File: config.mk
export PLATFORM = asap7
export DESIGN_NAME = seq_divider
export DESIGN_NICKNAME = d
export VERILOG_FILES = /design/src/rtl/alu_pkg.sv /design/src/rtl/div_step.sv /design/src/rtl/seq_divider.sv
export SDC_FILE = /design/constraint.sdc
export NUM_CORES = 1
export LEC_CHECK = 0
export ABC_AREA = 1
export BUFFER_PORTS_ARGS = -buffer_cell BUFx4_ASAP7_75t_R
export CORE_MARGIN = 1
export CORE_UTILIZATION = 35
export CORNER = BC
export CTS_BUF_LIST = BUFx8_ASAP7_75t_R
export CTS_CLUSTER_SIZE = 25
export DETAILED_ROUTE_END_ITERATION = 10
export SYNTH_ARGS = -nofsm -noshare
export SYNTH_HDL_FRONTEND = slang
export SYNTH_HIERARCHICAL = 1
export SYNTH_MINIMUM_KEEP_SIZE = 0
export SYNTH_SLANG_ARGS = --single-unit
File: constraint.sdc
# times in ps, capacitances in fF
create_clock -name clk -period 490 [get_ports clk]
set_clock_uncertainty 10 [all_clocks]
set_input_delay 73.5 -clock clk [delete_from_list [all_inputs] [get_ports clk]]
set_output_delay 73.5 -clock clk [all_outputs]
set_load 10 [all_outputs]
File: src/rtl/alu_pkg.sv
`default_nettype none
// +----------------------------------------------------------------------------+
// | Module      : alu_pkg                                                      |
// | Description : Shared ALU definitions: command codes, default data width    |
// |               and the sequential-divider state encoding.                   |
// | Revision    : 1.0 - initial release                                        |
// +----------------------------------------------------------------------------+
package alu_pkg;

  localparam int DATA_WIDTH = 16;

  localparam logic [2:0] CMD_ADD = 3'd1;
  localparam logic [2:0] CMD_SUB = 3'd2;
  localparam logic [2:0] CMD_MUL = 3'd3;
  localparam logic [2:0] CMD_DIV = 3'd4;
  localparam logic [2:0] CMD_MOD = 3'd5;

  typedef enum logic [1:0] {
    ST_IDLE = 2'd0,
    ST_RUN  = 2'd1,
    ST_FIN  = 2'd2
  } div_state_t;

endpackage
`default_nettype wire

File: src/rtl/div_step.sv
`default_nettype none
// +----------------------------------------------------------------------------+
// | Module      : div_step                                                     |
// | Description : One combinational restoring-division iteration.             |
// |               {r,q} is shifted left by one, the divisor is trial-          |
// |               subtracted from the widened partial remainder and the        |
// |               difference is kept only when it is non-negative.             |
// | Ports       : r, q, d          - partial remainder, quotient, divisor      |
// |               r_next, q_next   - values after this iteration              |
// | Revision    : 1.0 - initial release                                        |
// +----------------------------------------------------------------------------+
module div_step #(
  parameter int WIDTH = 16
) (
  input  logic [WIDTH-1:0] r,
  input  logic [WIDTH-1:0] q,
  input  logic [WIDTH-1:0] d,
  output logic [WIDTH-1:0] r_next,
  output logic [WIDTH-1:0] q_next
);

  logic [WIDTH:0] w_shift;
  logic [WIDTH:0] w_diff;
  logic           w_neg;

  // The shifted remainder needs one extra bit; a true non-negative difference
  // is always below the divisor, so bit WIDTH doubles as the sign.
  assign w_shift = {r, q[WIDTH-1]};
  assign w_diff  = w_shift - {1'b0, d};
  assign w_neg   = w_diff[WIDTH];

  assign r_next = w_neg ? w_shift[WIDTH-1:0] : w_diff[WIDTH-1:0];
  assign q_next = {q[WIDTH-2:0], ~w_neg};

endmodule
`default_nettype wire

File: src/rtl/seq_divider.sv
`default_nettype none
// +----------------------------------------------------------------------------+
// | Module      : seq_divider                                                  |
// | Description : Iterative restoring divider for the ALU DIV/MOD channels,   |
// |               driven through a start/done handshake.                       |
// |               Build option SIGNED_DIV_EN: two's-complement operands,       |
// |               truncating division with overflow on MIN / -1.              |
// | Ports       : clk, rst_n          - clock, async active-low reset         |
// |               start               - request, honoured in IDLE/FIN only     |
// |               dividend, divisor   - operands, captured on accepted start   |
// |               busy                - iterations in progress                 |
// |               done                - one-cycle result-valid pulse           |
// |               quotient, remainder - registered results                     |
// |               div_by_zero         - last operation had a zero divisor      |
// |               overflow            - signed overflow (0 in unsigned build)  |
// | Revision    : 1.0 - initial release                                        |
// +----------------------------------------------------------------------------+
module seq_divider
  import alu_pkg::*;
#(
  parameter int WIDTH = DATA_WIDTH
) (
  input  logic             clk,
  input  logic             rst_n,
  input  logic             start,
  input  logic [WIDTH-1:0] dividend,
  input  logic [WIDTH-1:0] divisor,
  output logic             busy,
  output logic             done,
  output logic [WIDTH-1:0] quotient,
  output logic [WIDTH-1:0] remainder,
  output logic             div_by_zero,
  output logic             overflow
);

  localparam int               CNT_W    = $clog2(WIDTH + 1);
  localparam logic [CNT_W-1:0] LAST_CNT = CNT_W'(WIDTH);

  div_state_t       r_state;
  div_state_t       w_state_nxt;
  logic             w_accept;
  logic             w_zero_div;
  logic             w_last;

  logic [CNT_W-1:0] r_cnt;
  logic [WIDTH-1:0] r_acc_r;
  logic [WIDTH-1:0] r_acc_q;
  logic [WIDTH-1:0] r_den;
  logic [WIDTH-1:0] w_step_r;
  logic [WIDTH-1:0] w_step_q;

  logic [WIDTH-1:0] w_dvd_mag;
  logic [WIDTH-1:0] w_dvs_mag;
  logic [WIDTH-1:0] w_quo_fin;
  logic [WIDTH-1:0] w_rem_fin;
  logic             w_ovf_fin;

  logic             r_zero_pend;
  logic             r_busy;
  logic             r_done;
  logic             r_dbz;
  logic             r_ovf;
  logic [WIDTH-1:0] r_quo;
  logic [WIDTH-1:0] r_rem;

  // --------------------------------------------------------------------------
  // Operand conditioning and result fix-up
  // --------------------------------------------------------------------------
`ifdef SIGNED_DIV_EN
  logic r_neg_q;
  logic r_neg_r;
  logic r_ovf_case;

  assign w_dvd_mag = dividend[WIDTH-1] ? (WIDTH'(0) - dividend) : dividend;
  assign w_dvs_mag = divisor[WIDTH-1]  ? (WIDTH'(0) - divisor)  : divisor;

  // MIN / -1 needs no special datapath: |MIN| / 1 = MIN as an unsigned
  // magnitude, and negating it (signs agree, so no negation) leaves MIN.
  assign w_quo_fin = r_neg_q ? (WIDTH'(0) - r_acc_q) : r_acc_q;
  assign w_rem_fin = r_neg_r ? (WIDTH'(0) - r_acc_r) : r_acc_r;
  assign w_ovf_fin = r_ovf_case;

  always_ff @(posedge clk or negedge rst_n) begin
    if (!rst_n) begin
      r_neg_q    <= 1'b0;
      r_neg_r    <= 1'b0;
      r_ovf_case <= 1'b0;
    end else if (w_accept) begin
      r_neg_q    <= dividend[WIDTH-1] ^ divisor[WIDTH-1];
      r_neg_r    <= dividend[WIDTH-1];
      r_ovf_case <= (dividend == {1'b1, {(WIDTH-1){1'b0}}}) && (&divisor);
    end
  end
`else
  assign w_dvd_mag = dividend;
  assign w_dvs_mag = divisor;
  assign w_quo_fin = r_acc_q;
  assign w_rem_fin = r_acc_r;
  assign w_ovf_fin = 1'b0;
`endif

  div_step #(
    .WIDTH (WIDTH)
  ) u_step (
    .r      (r_acc_r),
    .q      (r_acc_q),
    .d      (r_den),
    .r_next (w_step_r),
    .q_next (w_step_q)
  );

  // --------------------------------------------------------------------------
  // Control FSM
  // --------------------------------------------------------------------------
  always_ff @(posedge clk or negedge rst_n) begin
    if (!rst_n) begin
      r_state <= ST_IDLE;
    end else begin
      r_state <= w_state_nxt;
    end
  end

  always_comb begin
    w_state_nxt = r_state;
    w_accept    = 1'b0;
    w_zero_div  = 1'b0;
    w_last      = 1'b0;
    case (r_state)
      ST_IDLE, ST_FIN: begin
        if (start) begin
          if (divisor == '0) begin
            w_zero_div  = 1'b1;
            w_state_nxt = ST_FIN;
          end else begin
            w_accept    = 1'b1;
            w_state_nxt = ST_RUN;
          end
        end
      end
      ST_RUN: begin
        // Counter values 0..WIDTH-1 are the iterations; WIDTH is the
        // transfer cycle that publishes the result.
        if (r_cnt == LAST_CNT) begin
          w_last      = 1'b1;
          w_state_nxt = ST_FIN;
        end
      end
      default: begin
        w_state_nxt = ST_IDLE;
      end
    endcase
  end

  // --------------------------------------------------------------------------
  // Datapath and output registers
  // --------------------------------------------------------------------------
  always_ff @(posedge clk or negedge rst_n) begin
    if (!rst_n) begin
      r_cnt       <= '0;
      r_acc_r     <= '0;
      r_acc_q     <= '0;
      r_den       <= '0;
      r_zero_pend <= 1'b0;
      r_busy      <= 1'b0;
      r_done      <= 1'b0;
      r_dbz       <= 1'b0;
      r_ovf       <= 1'b0;
      r_quo       <= '0;
      r_rem       <= '0;
    end else begin
      r_done      <= 1'b0;
      // busy covers the iteration cycles only, not the accept or transfer cycle
      r_busy      <= (r_state == ST_RUN) && (w_state_nxt == ST_RUN);
      r_zero_pend <= w_zero_div;

      if (w_accept) begin
        r_acc_r <= '0;
        r_acc_q <= w_dvd_mag;
        r_den   <= w_dvs_mag;
        r_cnt   <= '0;
      end else if (w_zero_div) begin
        // raw dividend is parked here for the divide-by-zero remainder
        r_acc_q <= dividend;
      end else if ((r_state == ST_RUN) && !w_last) begin
        r_acc_r <= w_step_r;
        r_acc_q <= w_step_q;
        r_cnt   <= r_cnt + 1'b1;
      end

      if (r_zero_pend) begin
        r_quo  <= '1;
        r_rem  <= r_acc_q;
        r_dbz  <= 1'b1;
        r_ovf  <= 1'b0;
        r_done <= 1'b1;
      end else if (w_last) begin
        r_quo  <= w_quo_fin;
        r_rem  <= w_rem_fin;
        r_dbz  <= 1'b0;
        r_ovf  <= w_ovf_fin;
        r_done <= 1'b1;
      end
    end
  end

  assign busy        = r_busy;
  assign done        = r_done;
  assign quotient    = r_quo;
  assign remainder   = r_rem;
  assign div_by_zero = r_dbz;
  assign overflow    = r_ovf;

endmodule
`default_nettype wire

==> flow_metrics.env, run 1 <==
export IMPL_outcome="complete, no violations"
export IMPL_cts_buffer_depth=2
export IMPL_rr_startpoint="r_acc_q[15]"
export IMPL_htree_levels=3
export IMPL_rows=60
export IMPL_dpl_cell_area_um2=106
export IMPL_synth_avg_cell_area_um2=0.126
export IMPL_yosys_warnings=33
export IMPL_hpwl_um=1350
export IMPL_max_freq_ghz=2.93
export IMPL_worstHoldEndpoint="remainder[9]"
export IMPL_hp_start="remainder[9]"
export IMPL_wire_per_inst_um=1.71
export IMPL_synth_top_area_share_pct=36.2
export IMPL_holdBufCountCts=0
export IMPL_synth_seq_cells=91
export IMPL_tightestPinTransition_ps=247
export IMPL_synthCells=758
export IMPL_cts_inserted_buffers=9
export IMPL_drt_iter0_drc=66
export IMPL_cp_slowest_cell="DFFASRHQNx1"
export IMPL_clock_root_buffer="BUFx8"
export IMPL_syn_area_um2=95.4
export IMPL_grt_max_degree=92
export IMPL_hold_depth=1
export IMPL_post_cts_setup_buffers=0
export IMPL_synth_seq_area_share_pct=36.2
export IMPL_dpl_worst_slack_ps=146
export IMPL_clock_sinks=91
export IMPL_min_path_type="flop to flop"
export IMPL_slew_headroom_pct=22.8
export IMPL_final_setup_viol_count=0
export IMPL_period_needed_ps=341
export IMPL_drc_errors=0
export IMPL_finalInstanceArea_um2=110
export IMPL_gp_congestion=0.549
export IMPL_worstSetupPathType="flop to flop"
export IMPL_critPathRequiredTime_ps=519
export IMPL_die_h_um=18.5
export IMPL_finalHoldViolCount=0
export IMPL_finalNetCount=925
export IMPL_track_usage_pct=6.45
export IMPL_core_area_um2=267
export IMPL_cts_reportedPaths_clkPinSlew_ps=16
export IMPL_start_util_pct=35.8
export IMPL_critPathCaptureType="flop"
export IMPL_holdWs_ps=29.6
export IMPL_fin_util_pct=41.1
export IMPL_crit_chain="INVx1 > INVx1 > NAND2x1 > INVx1 > FAx1 > INVx1 > NOR2x1 > OAI21x1 > OAI21x1 > AOI211x1 > BUFx3 > OAI21x1 > OAI21x1 > AND2x2 > OA21x2"
export IMPL_drive_gt1_share_pct=21.8
export IMPL_syn_to_final_growth_pct=14.9
export IMPL_rsz0062_at_grt="no"
export IMPL_ff2ff_path_depth=15
export IMPL_drv_cap=0
export IMPL_fin_total_pwr_mw=2.67
export IMPL_die_w_um=18.5
export IMPL_cts_resized=0
export IMPL_grt_pass1_wl_um=2870
export IMPL_io_buffers=69
export IMPL_grt_pass1_vias=5636
export IMPL_vdd_drop_max_v=0.00922
export IMPL_yosysUniqueCellTypes=30
export IMPL_power_per_cell_area_mw_per_mm2=24400
export IMPL_finalSetupTns_ps=0
export IMPL_stdcell_count=1014
export IMPL_cp_arrival_ps=369
export IMPL_slew_violations=0
export IMPL_clock_latency_ps=44
export IMPL_slowest_delay_ps=55
export IMPL_place_inst=997
export IMPL_wl_um=1740
export IMPL_vias=6018
export IMPL_first_pass_iters=4
export IMPL_crit_fanout=12
export IMPL_p_leak_nw=55.8
export IMPL_ant_nets=0
export IMPL_fin_ws_ps=149
export IMPL_start_kind="flop"
export IMPL_finalCritPeriodShare_pct=69.5
export IMPL_cts_tree="done"
export IMPL_grt_overflow_total=0
export IMPL_die_area_um2=343
export IMPL_via_per_inst=5.93
export IMPL_r2r_setup_slack_ps=149
export IMPL_r2r_end="r_acc_r[9]"
export IMPL_n_antenna_cell=0
export IMPL_ys_top_cells_by_area="DFFASRHQNx1, OAI21x1, NAND2x1"
export IMPL_io_pins=71
export IMPL_synth_area_leader_cell="DFFASRHQNx1"
==> critical path, delay by kind of cell (launching register included) <==
kind	cells	cell delay, ps
AOI/OAI and AO/OA	6	113
buffers and inverters	5	91
DFF	1	55
and+or+nand+nor	3	38
adders and majority gates	1	22
==> placed cells by master, fill, tap and decap left out <==
cell type     synthesis  final
BUFx4                 0     69
FAx1                  1      1
INVx2                 1      1
AND4x1                1      1
NAND3x1               6      6
NAND2x2               3      3
NOR3x1                4      4
AOI22x1              16     16
AND3x1                1      1
BUFx8                 0     10
BUFx16f               0      1
BUFx12f               1      2
AOI211x1              1      1
NAND2x1              97     97
TIELOx1               1      1
INVx4                 0      1
INVx5                 0      3
CKINVDCx6p67          0      2
XNOR2x2               5      5
INVx1               144    144
OAI22x1               1      1
AOI21x1              51     51
TIEHIx1               1     91
AND2x2               49     49
BUFx6f                8      1
DFFASRHQNx1          91     91
NOR2x1               88     88
BUFx3                 7      3
AO21x1               21     21
OAI21x1              84     84
NOR2x2                4      4
MAJx2                 2      2
XOR2x2               23     23
OA21x2               16     16
==> synthesized netlist by cell type <==
cell / instances
AND4x1: 1
XOR2x2: 23
FAx1: 1
BUFx4f: 3
XNOR2x2: 5
NAND2x2: 3
NOR2x2: 4
BUFx2: 27
BUFx6f: 8
TIELOx1: 1
NAND2x1: 97
AND2x2: 49
AO21x1: 21
MAJx2: 2
AOI22x1: 16
NOR2x1: 88
NOR3x1: 4
DFFASRHQNx1: 91
OAI21x1: 84
OA21x2: 16
AND3x1: 1
NAND3x1: 6
AOI211x1: 1
AOI21x1: 51
BUFx3: 7
INVx2: 1
TIEHIx1: 1
INVx1: 144
OAI22x1: 1
BUFx12f: 1
==> report_power, final <==
part | switching, mW | total, mW | internal (mW)
Clock | 0.118 | 0.221 | 0.103
Combinational | 1.09 | 1.88 | 0.789
Sequential | 0.102 | 0.570 | 0.469
Total | 1.31 | 2.67 | 1.36
==> cell type report <==
cell class / count / area (um2)
Timing Repair Buffer: 76 / 8.30
Inverter: 145 / 6.36
Fill cell: 1394 / 157
Tie cell: 92 / 4.02
Clock inverter: 6 / 1.09
Clock buffer: 10 / 1.75
Tap cell: 120 / 3.50
Sequential cell: 91 / 34.5
Multi-Input combinational cell: 474 / 50.1
==> how the worst max path moves through the flow <==
stage,from,to,slack [ps],cells after the start
3_3_place_gp,r_acc_q[15],r_acc_r[9],147,15
3_5_place_dp,r_acc_q[15],r_acc_r[9],146,15
2_1_floorplan,r_acc_q[15],r_acc_r[5],176,15
5_1_grt,r_acc_q[15],r_acc_r[7],136,15
6_report,r_acc_q[15],r_acc_r[9],149,15
4_1_cts,r_acc_q[15],r_acc_r[1],142,15
==> registers in the layout (all words and copies together), names as in the netlist <==
| register | flops |
|---|---|
| done | 1 |
| busy | 1 |
| r_state | 2 |
| r_acc_q | 16 |
| r_cnt | 5 |
| quotient | 16 |
| r_den | 16 |
| r_zero_pend | 1 |
| r_acc_r | 16 |
| remainder | 16 |
| div_by_zero | 1 |
==> kinds of logic after synthesis <==
family,count (synthesis),synth area share [%]
buffers and inverters,191,11.2
AOI/OAI and AO/OA,190,22.9
adders and majority gates,3,0.489
xor gates and xnor gates,28,4.71
and+or+nand+nor,253,24.4
DFF,91,36.2
other,2,0.0917
==> layer usage <==
layer	wire [um]	part of all wire, %	vias to the layer above	track usage, %
M4	95	5.5	38	1.70
M5	38	2.2	0	1.43
M6	0	0	0	0
M3	807	46	186	12.0
M7	0	0	-	0
M1	-	-	2475	-
M2	797	46	3319	16.5
Power figures use the tool's default switching activity.
==> run 2, diff against run 1 <==
==> constraint.sdc (replaced) <==
# times in ps, capacitances in fF
create_clock -name clk -period 310 [get_ports clk]
set_clock_uncertainty 10 [all_clocks]
set_input_delay 46.5 -clock clk [delete_from_list [all_inputs] [get_ports clk]]
set_output_delay 46.5 -clock clk [all_outputs]
set_load 10 [all_outputs]
==> flow_metrics.env, run 2 (synthesized netlist as in run 1, its figures left out) <==
export IMPL_outcome="complete, no violations"
export IMPL_htree_levels=3
export IMPL_tightestPinTransition_ps=220
export IMPL_seq_area_um2=34.5
export IMPL_track_usage_pct=6.60
export IMPL_syn_to_final_growth_pct=16.7
export IMPL_gp_congestion=0.562
export IMPL_die_w_um=18.5
export IMPL_first_pass_iters=4
export IMPL_grt_pass1_wl_um=2900
export IMPL_drc_errors=0
export IMPL_layout_commonest_cell="INVx1"
export IMPL_vias=6269
export IMPL_fill_cells=1353
export IMPL_die_h_um=18.5
export IMPL_clock_sinks=91
export IMPL_final_cell_mix="INVx1, NAND2x1, DFFASRHQNx1, TIEHIx1, NOR2x1"
export IMPL_grt_overflow_total=0
export IMPL_die_area_um2=343
export IMPL_worstSetupPathType="flop to flop"
export IMPL_critPathCaptureType="flop"
export IMPL_drive_gt1_share_pct=23.8
export IMPL_crit_fanout=16
export IMPL_rsz0062_at_grt="no"
export IMPL_slew_violations=0
export IMPL_p_leak_nw=56.8
export IMPL_fin_total_pwr_mw=4.32
export IMPL_max_freq_ghz=3.42
export IMPL_cts_tree="done"
export IMPL_holdWs_ps=9.22
export IMPL_min_path_type="input port to flop"
export IMPL_period_needed_ps=292
export IMPL_clock_latency_ps=45
export IMPL_drv_cap=0
export IMPL_clock_root_buffer="BUFx8"
export IMPL_core_area_um2=267
export IMPL_cp_arrival_ps=321
export IMPL_holdBufCountCts=0
export IMPL_hpwl_um=1390
export IMPL_cts_reportedPaths_clkPinSlew_ps=17
export IMPL_wl_um=1830
export IMPL_rows=60
export IMPL_start_kind="flop"
export IMPL_power_per_cell_area_mw_per_mm2=38800
export IMPL_drt_iter0_drc=106
export IMPL_critPathRequiredTime_ps=339
export IMPL_slew_headroom_pct=31.2
export IMPL_start_util_pct=35.8
export IMPL_cts_buffer_depth=2
export IMPL_io_pins=71
export IMPL_finalHoldViolCount=0
export IMPL_io_buffers=69
export IMPL_cts_inserted_buffers=9
export IMPL_via_per_inst=6.06
export IMPL_vdd_drop_max_v=0.0120
export IMPL_final_setup_viol_count=0
export IMPL_grt_pass1_vias=5665
export IMPL_ant_nets=0
export IMPL_n_antenna_cell=0
export IMPL_wire_per_inst_um=1.77
export IMPL_multi_input_area_um2=50.1
export IMPL_grt_max_degree=92
export IMPL_finalNetCount=946
export IMPL_finalCritPeriodShare_pct=94.3
==> run 2: changes by cell type in the layout (fill, tap and decap cells not counted), sizes merged <==
cell and change:
BUF +20, CKINVDC +1
==> run 2: power by group <==
part	switching [mW]	total, mW	internal (mW)
Sequential	0.161	0.901	0.741
Clock	0.195	0.348	0.153
Combinational	1.76	3.07	1.31
Total	2.12	4.32	2.20
==> run 2: critical path, cell delays in order, from the launching register on <==
cell and delay (ps):
DFFASRHQNx1 47, INVx2 14, INVx2 6, NAND2x1 10
INVx1 10, FAx1 22, INVx1 11, NOR2x1 10
OAI21x1 12, OAI21x1 22, AOI211x1 20, BUFx3 32
OAI21x1 18, OAI21x1 10, AND2x2 15, OA21x2 16
==> run 2: metal layers <==
layer  vias to the layer above  routed length [um]  global-route usage, %  share of wire, %
M7                           -                   0                      0                 0
M6                           2                   0                      0                 0
M5                           3                  45                   1.83               2.5
M4                          38                 102                   1.26               5.6
M3                         215                 827                   12.0                45
M2                        3494                 850                   17.4                47
M1                        2517                   -                      -                 -
==> run 2: timing repair <==
action,CTS,global route
setup buffers,0,3
gates resized for setup,0,0
endpoints found under the setup margin,0,17
==> run 2: area by class of cell <==
type | count | share of cell area (%)
inverter | 145 | 5.74
sequential | 91 | 31.0
multi-input combinational | 474 | 45.0
timing repair buffer | 97 | 8.84
tap | 120 | 3.14
clock inverter | 7 | 1.24
tie | 92 | 3.61
clock buffer | 9 | 1.41
==> run 2: path summary, 6_finish.rpt <==
path,startpoint,end,slack [ps],depth (start not counted)
setup / recovery,r_acc_q[15],r_acc_r[6],18,15
hold / removal,dividend[14],r_acc_q[14],9,3
setup reg to reg,r_acc_q[15],r_acc_r[6],18,15
hold reg to reg,remainder[7],remainder[7],29,1
max in group asynchronous,rst_n,remainder[11],212,1
min in group asynchronous,rst_n,r_cnt[0],18,1
==> run 2: metrics by stage <==
step	cell area, um2	util [%]	setup TNS (ps)	worst slack [ps]	std cells
2_1_floorplan	99.4	-	-12.1	-2.11	848
3_3_place_gp	108	40.5	0	11.1	1016
3_5_place_dp	108	40.5	0	7.63	1016
4_1_cts	111	41.6	0	4.77	1032
5_1_grt	111	41.7	0	6.63	1035
6_report	111	41.7	0	17.8	1035
==> run 3, diff against run 2 <==
--- a/config.mk
+++ b/config.mk
@@ -13,6 +13,7 @@
 export CTS_BUF_LIST = BUFx8_ASAP7_75t_R
 export CTS_CLUSTER_SIZE = 25
 export DETAILED_ROUTE_END_ITERATION = 10
+export PLACE_DENSITY = 0.52
 export SYNTH_ARGS = -nofsm -noshare
 export SYNTH_HDL_FRONTEND = slang
 export SYNTH_HIERARCHICAL = 1
==> flow_metrics.env, run 3 (synthesized netlist as in run 1, its figures left out) <==
export IMPL_switching_share_pct=49.0
export IMPL_drc_errors=0
export IMPL_seq_area_um2=34.5
export IMPL_htree_levels=3
export IMPL_die_w_um=18.5
export IMPL_tightestPinTransition_ps=142
export IMPL_track_usage_pct=6.81
export IMPL_finalCritPeriodShare_pct=94.7
export IMPL_ant_nets=0
export IMPL_drive_gt1_share_pct=23.8
export IMPL_wire_per_inst_um=1.80
export IMPL_power_frac_comb_pct=70.8
export IMPL_clock_latency_ps=45
export IMPL_max_freq_ghz=3.41
export IMPL_io_pins=71
export IMPL_r2r_setup_slack_ps=16
export IMPL_min_path_type="input port to flop"
export IMPL_crit_fanout=16
export IMPL_vias=6084
export IMPL_switchingPower_mw=2.12
export IMPL_outcome="complete, no violations"
export IMPL_cts_tree="done"
export IMPL_die_area_um2=343
export IMPL_slew_violations=0
export IMPL_holdWs_ps=7.28
export IMPL_core_area_um2=267
export IMPL_fin_total_pwr_mw=4.32
export IMPL_n_antenna_cell=0
export IMPL_highest_layer="M5"
export IMPL_hold_depth=3
export IMPL_period_needed_ps=294
export IMPL_p_seq_share_pct=20.9
export IMPL_cp_arrival_ps=323
export IMPL_hpwl_um=1440
export IMPL_rows=60
export IMPL_clock_root_buffer="BUFx8"
export IMPL_critPathRequiredTime_ps=339
export IMPL_grt_max_degree=54
export IMPL_slew_headroom_pct=55.5
export IMPL_power_per_cell_area_mw_per_mm2=38700
export IMPL_grt_pass1_wl_um=2980
export IMPL_cts_resized=0
export IMPL_wl_m3_um=830
export IMPL_wl_m2_um=901
export IMPL_via_per_inst=5.88
export IMPL_clkPwrFrac_pct=8.3
export IMPL_finalNetCount=946
export IMPL_drt_iter0_drc=149
export IMPL_critPathCaptureType="flop"
export IMPL_stdcell_count=1035
export IMPL_ff2ff_path_depth=15
export IMPL_rsz0062_at_grt="no"
export IMPL_grt_overflow_total=0
export IMPL_start_kind="flop"
export IMPL_final_cell_mix="INVx1, NAND2x1, DFFASRHQNx1, TIEHIx1, NOR2x1"
export IMPL_die_h_um=18.5
export IMPL_layout_commonest_cell="INVx1"
export IMPL_gp_congestion=0.550
export IMPL_cts_reportedPaths_clkPinSlew_ps=19
export IMPL_final_setup_viol_count=0
export IMPL_io_buffers=69
export IMPL_grt_pass1_vias=5701
export IMPL_p_leak_nw=56.8
export IMPL_fill_cells=1458
export IMPL_cts_inserted_buffers=9
export IMPL_multi_input_area_um2=50.1
export IMPL_wl_um=1860
export IMPL_drv_cap=0
export IMPL_finalHoldViolCount=0
export IMPL_first_pass_iters=3
export IMPL_place_inst=1016
export IMPL_wl_m4_um=97
export IMPL_clock_sinks=91
export IMPL_cts_buffer_depth=2
export IMPL_syn_to_final_growth_pct=17.0
export IMPL_vdd_drop_max_v=0.0115
export IMPL_start_util_pct=35.8
export IMPL_worstSetupPathType="flop to flop"
export IMPL_power_internal_mw=2.20
## run 3: layer usage
| layer | GRT usage [%] | vias to the layer above |
|---|---|---|
| M4 | 1.45 | 35 |
| M6 | 0 | 0 |
| M3 | 12.3 | 173 |
| M2 | 18.2 | 3359 |
| M1 | - | 2517 |
| M5 | 1.61 | 0 |
| M7 | 0 | - |
## run 3: metrics by stage
stage	TNS [ps]	worst slack, ps	area [um2]	util, %
6_report	0	16.3	112	41.8
5_1_grt	0	1.90	112	41.8
4_1_cts	0	4.40	111	41.7
3_5_place_dp	0	7.50	108	40.5
3_3_place_gp	0	8.95	108	40.5
2_1_floorplan	-12.1	-2.11	99.4	-
## run 3: final cells by class
cell class | count | area share [%]
Clock inverter | 7 | 1.50
Multi-Input combinational cell | 474 | 44.9
Sequential cell | 91 | 30.9
Timing Repair Buffer | 97 | 8.81
Inverter | 145 | 5.72
Clock buffer | 9 | 1.41
Tie cell | 92 | 3.61
Tap cell | 120 | 3.14
## run 3: power groups by stage
stage / Clock [mW] / Sequential (mW) / Combinational, mW
finish: 0.358 / 0.901 / 3.06
global route: 0.379 / 0.916 / 3.20
CTS: 0.367 / 0.906 / 3.04
detailed placement: 0 / 0.917 / 3.03
global placement: 0 / 0.916 / 3.03
floorplan: 0 / 0.890 / 2.71
## run 3: what timing repair did
action                     4_1_cts  5_1_grt
setup buffers                    0        2
hold endpoints to repair         0        2
setup endpoints to repair        0       17
hold buffers                     0        1
## run 3: worst max-delay path, cell delays in order (launching register included)
cell	delay [ps]
DFFASRHQNx1	46
INVx2	13
INVx2	6
NAND2x1	10
INVx1	11
FAx1	22
INVx1	11
NOR2x1	10
OAI21x1	12
OAI21x1	23
AOI211x1	20
BUFx3	32
OAI21x1	18
OAI21x1	10
AND2x2	15
OA21x2	16
## run 3: worst paths after layout
| path | to | startpoint |
|---|---|---|
| worst max-delay path | r_acc_r[6] | r_acc_q[15] |
| max in group asynchronous | r_acc_r[6] | rst_n |
| worst max register to register | r_acc_r[6] | r_acc_q[15] |
| min in group asynchronous | r_cnt[1] | rst_n |
| worst min register to register | remainder[8] | remainder[8] |
| worst min-delay path | r_acc_q[11] | dividend[11] |
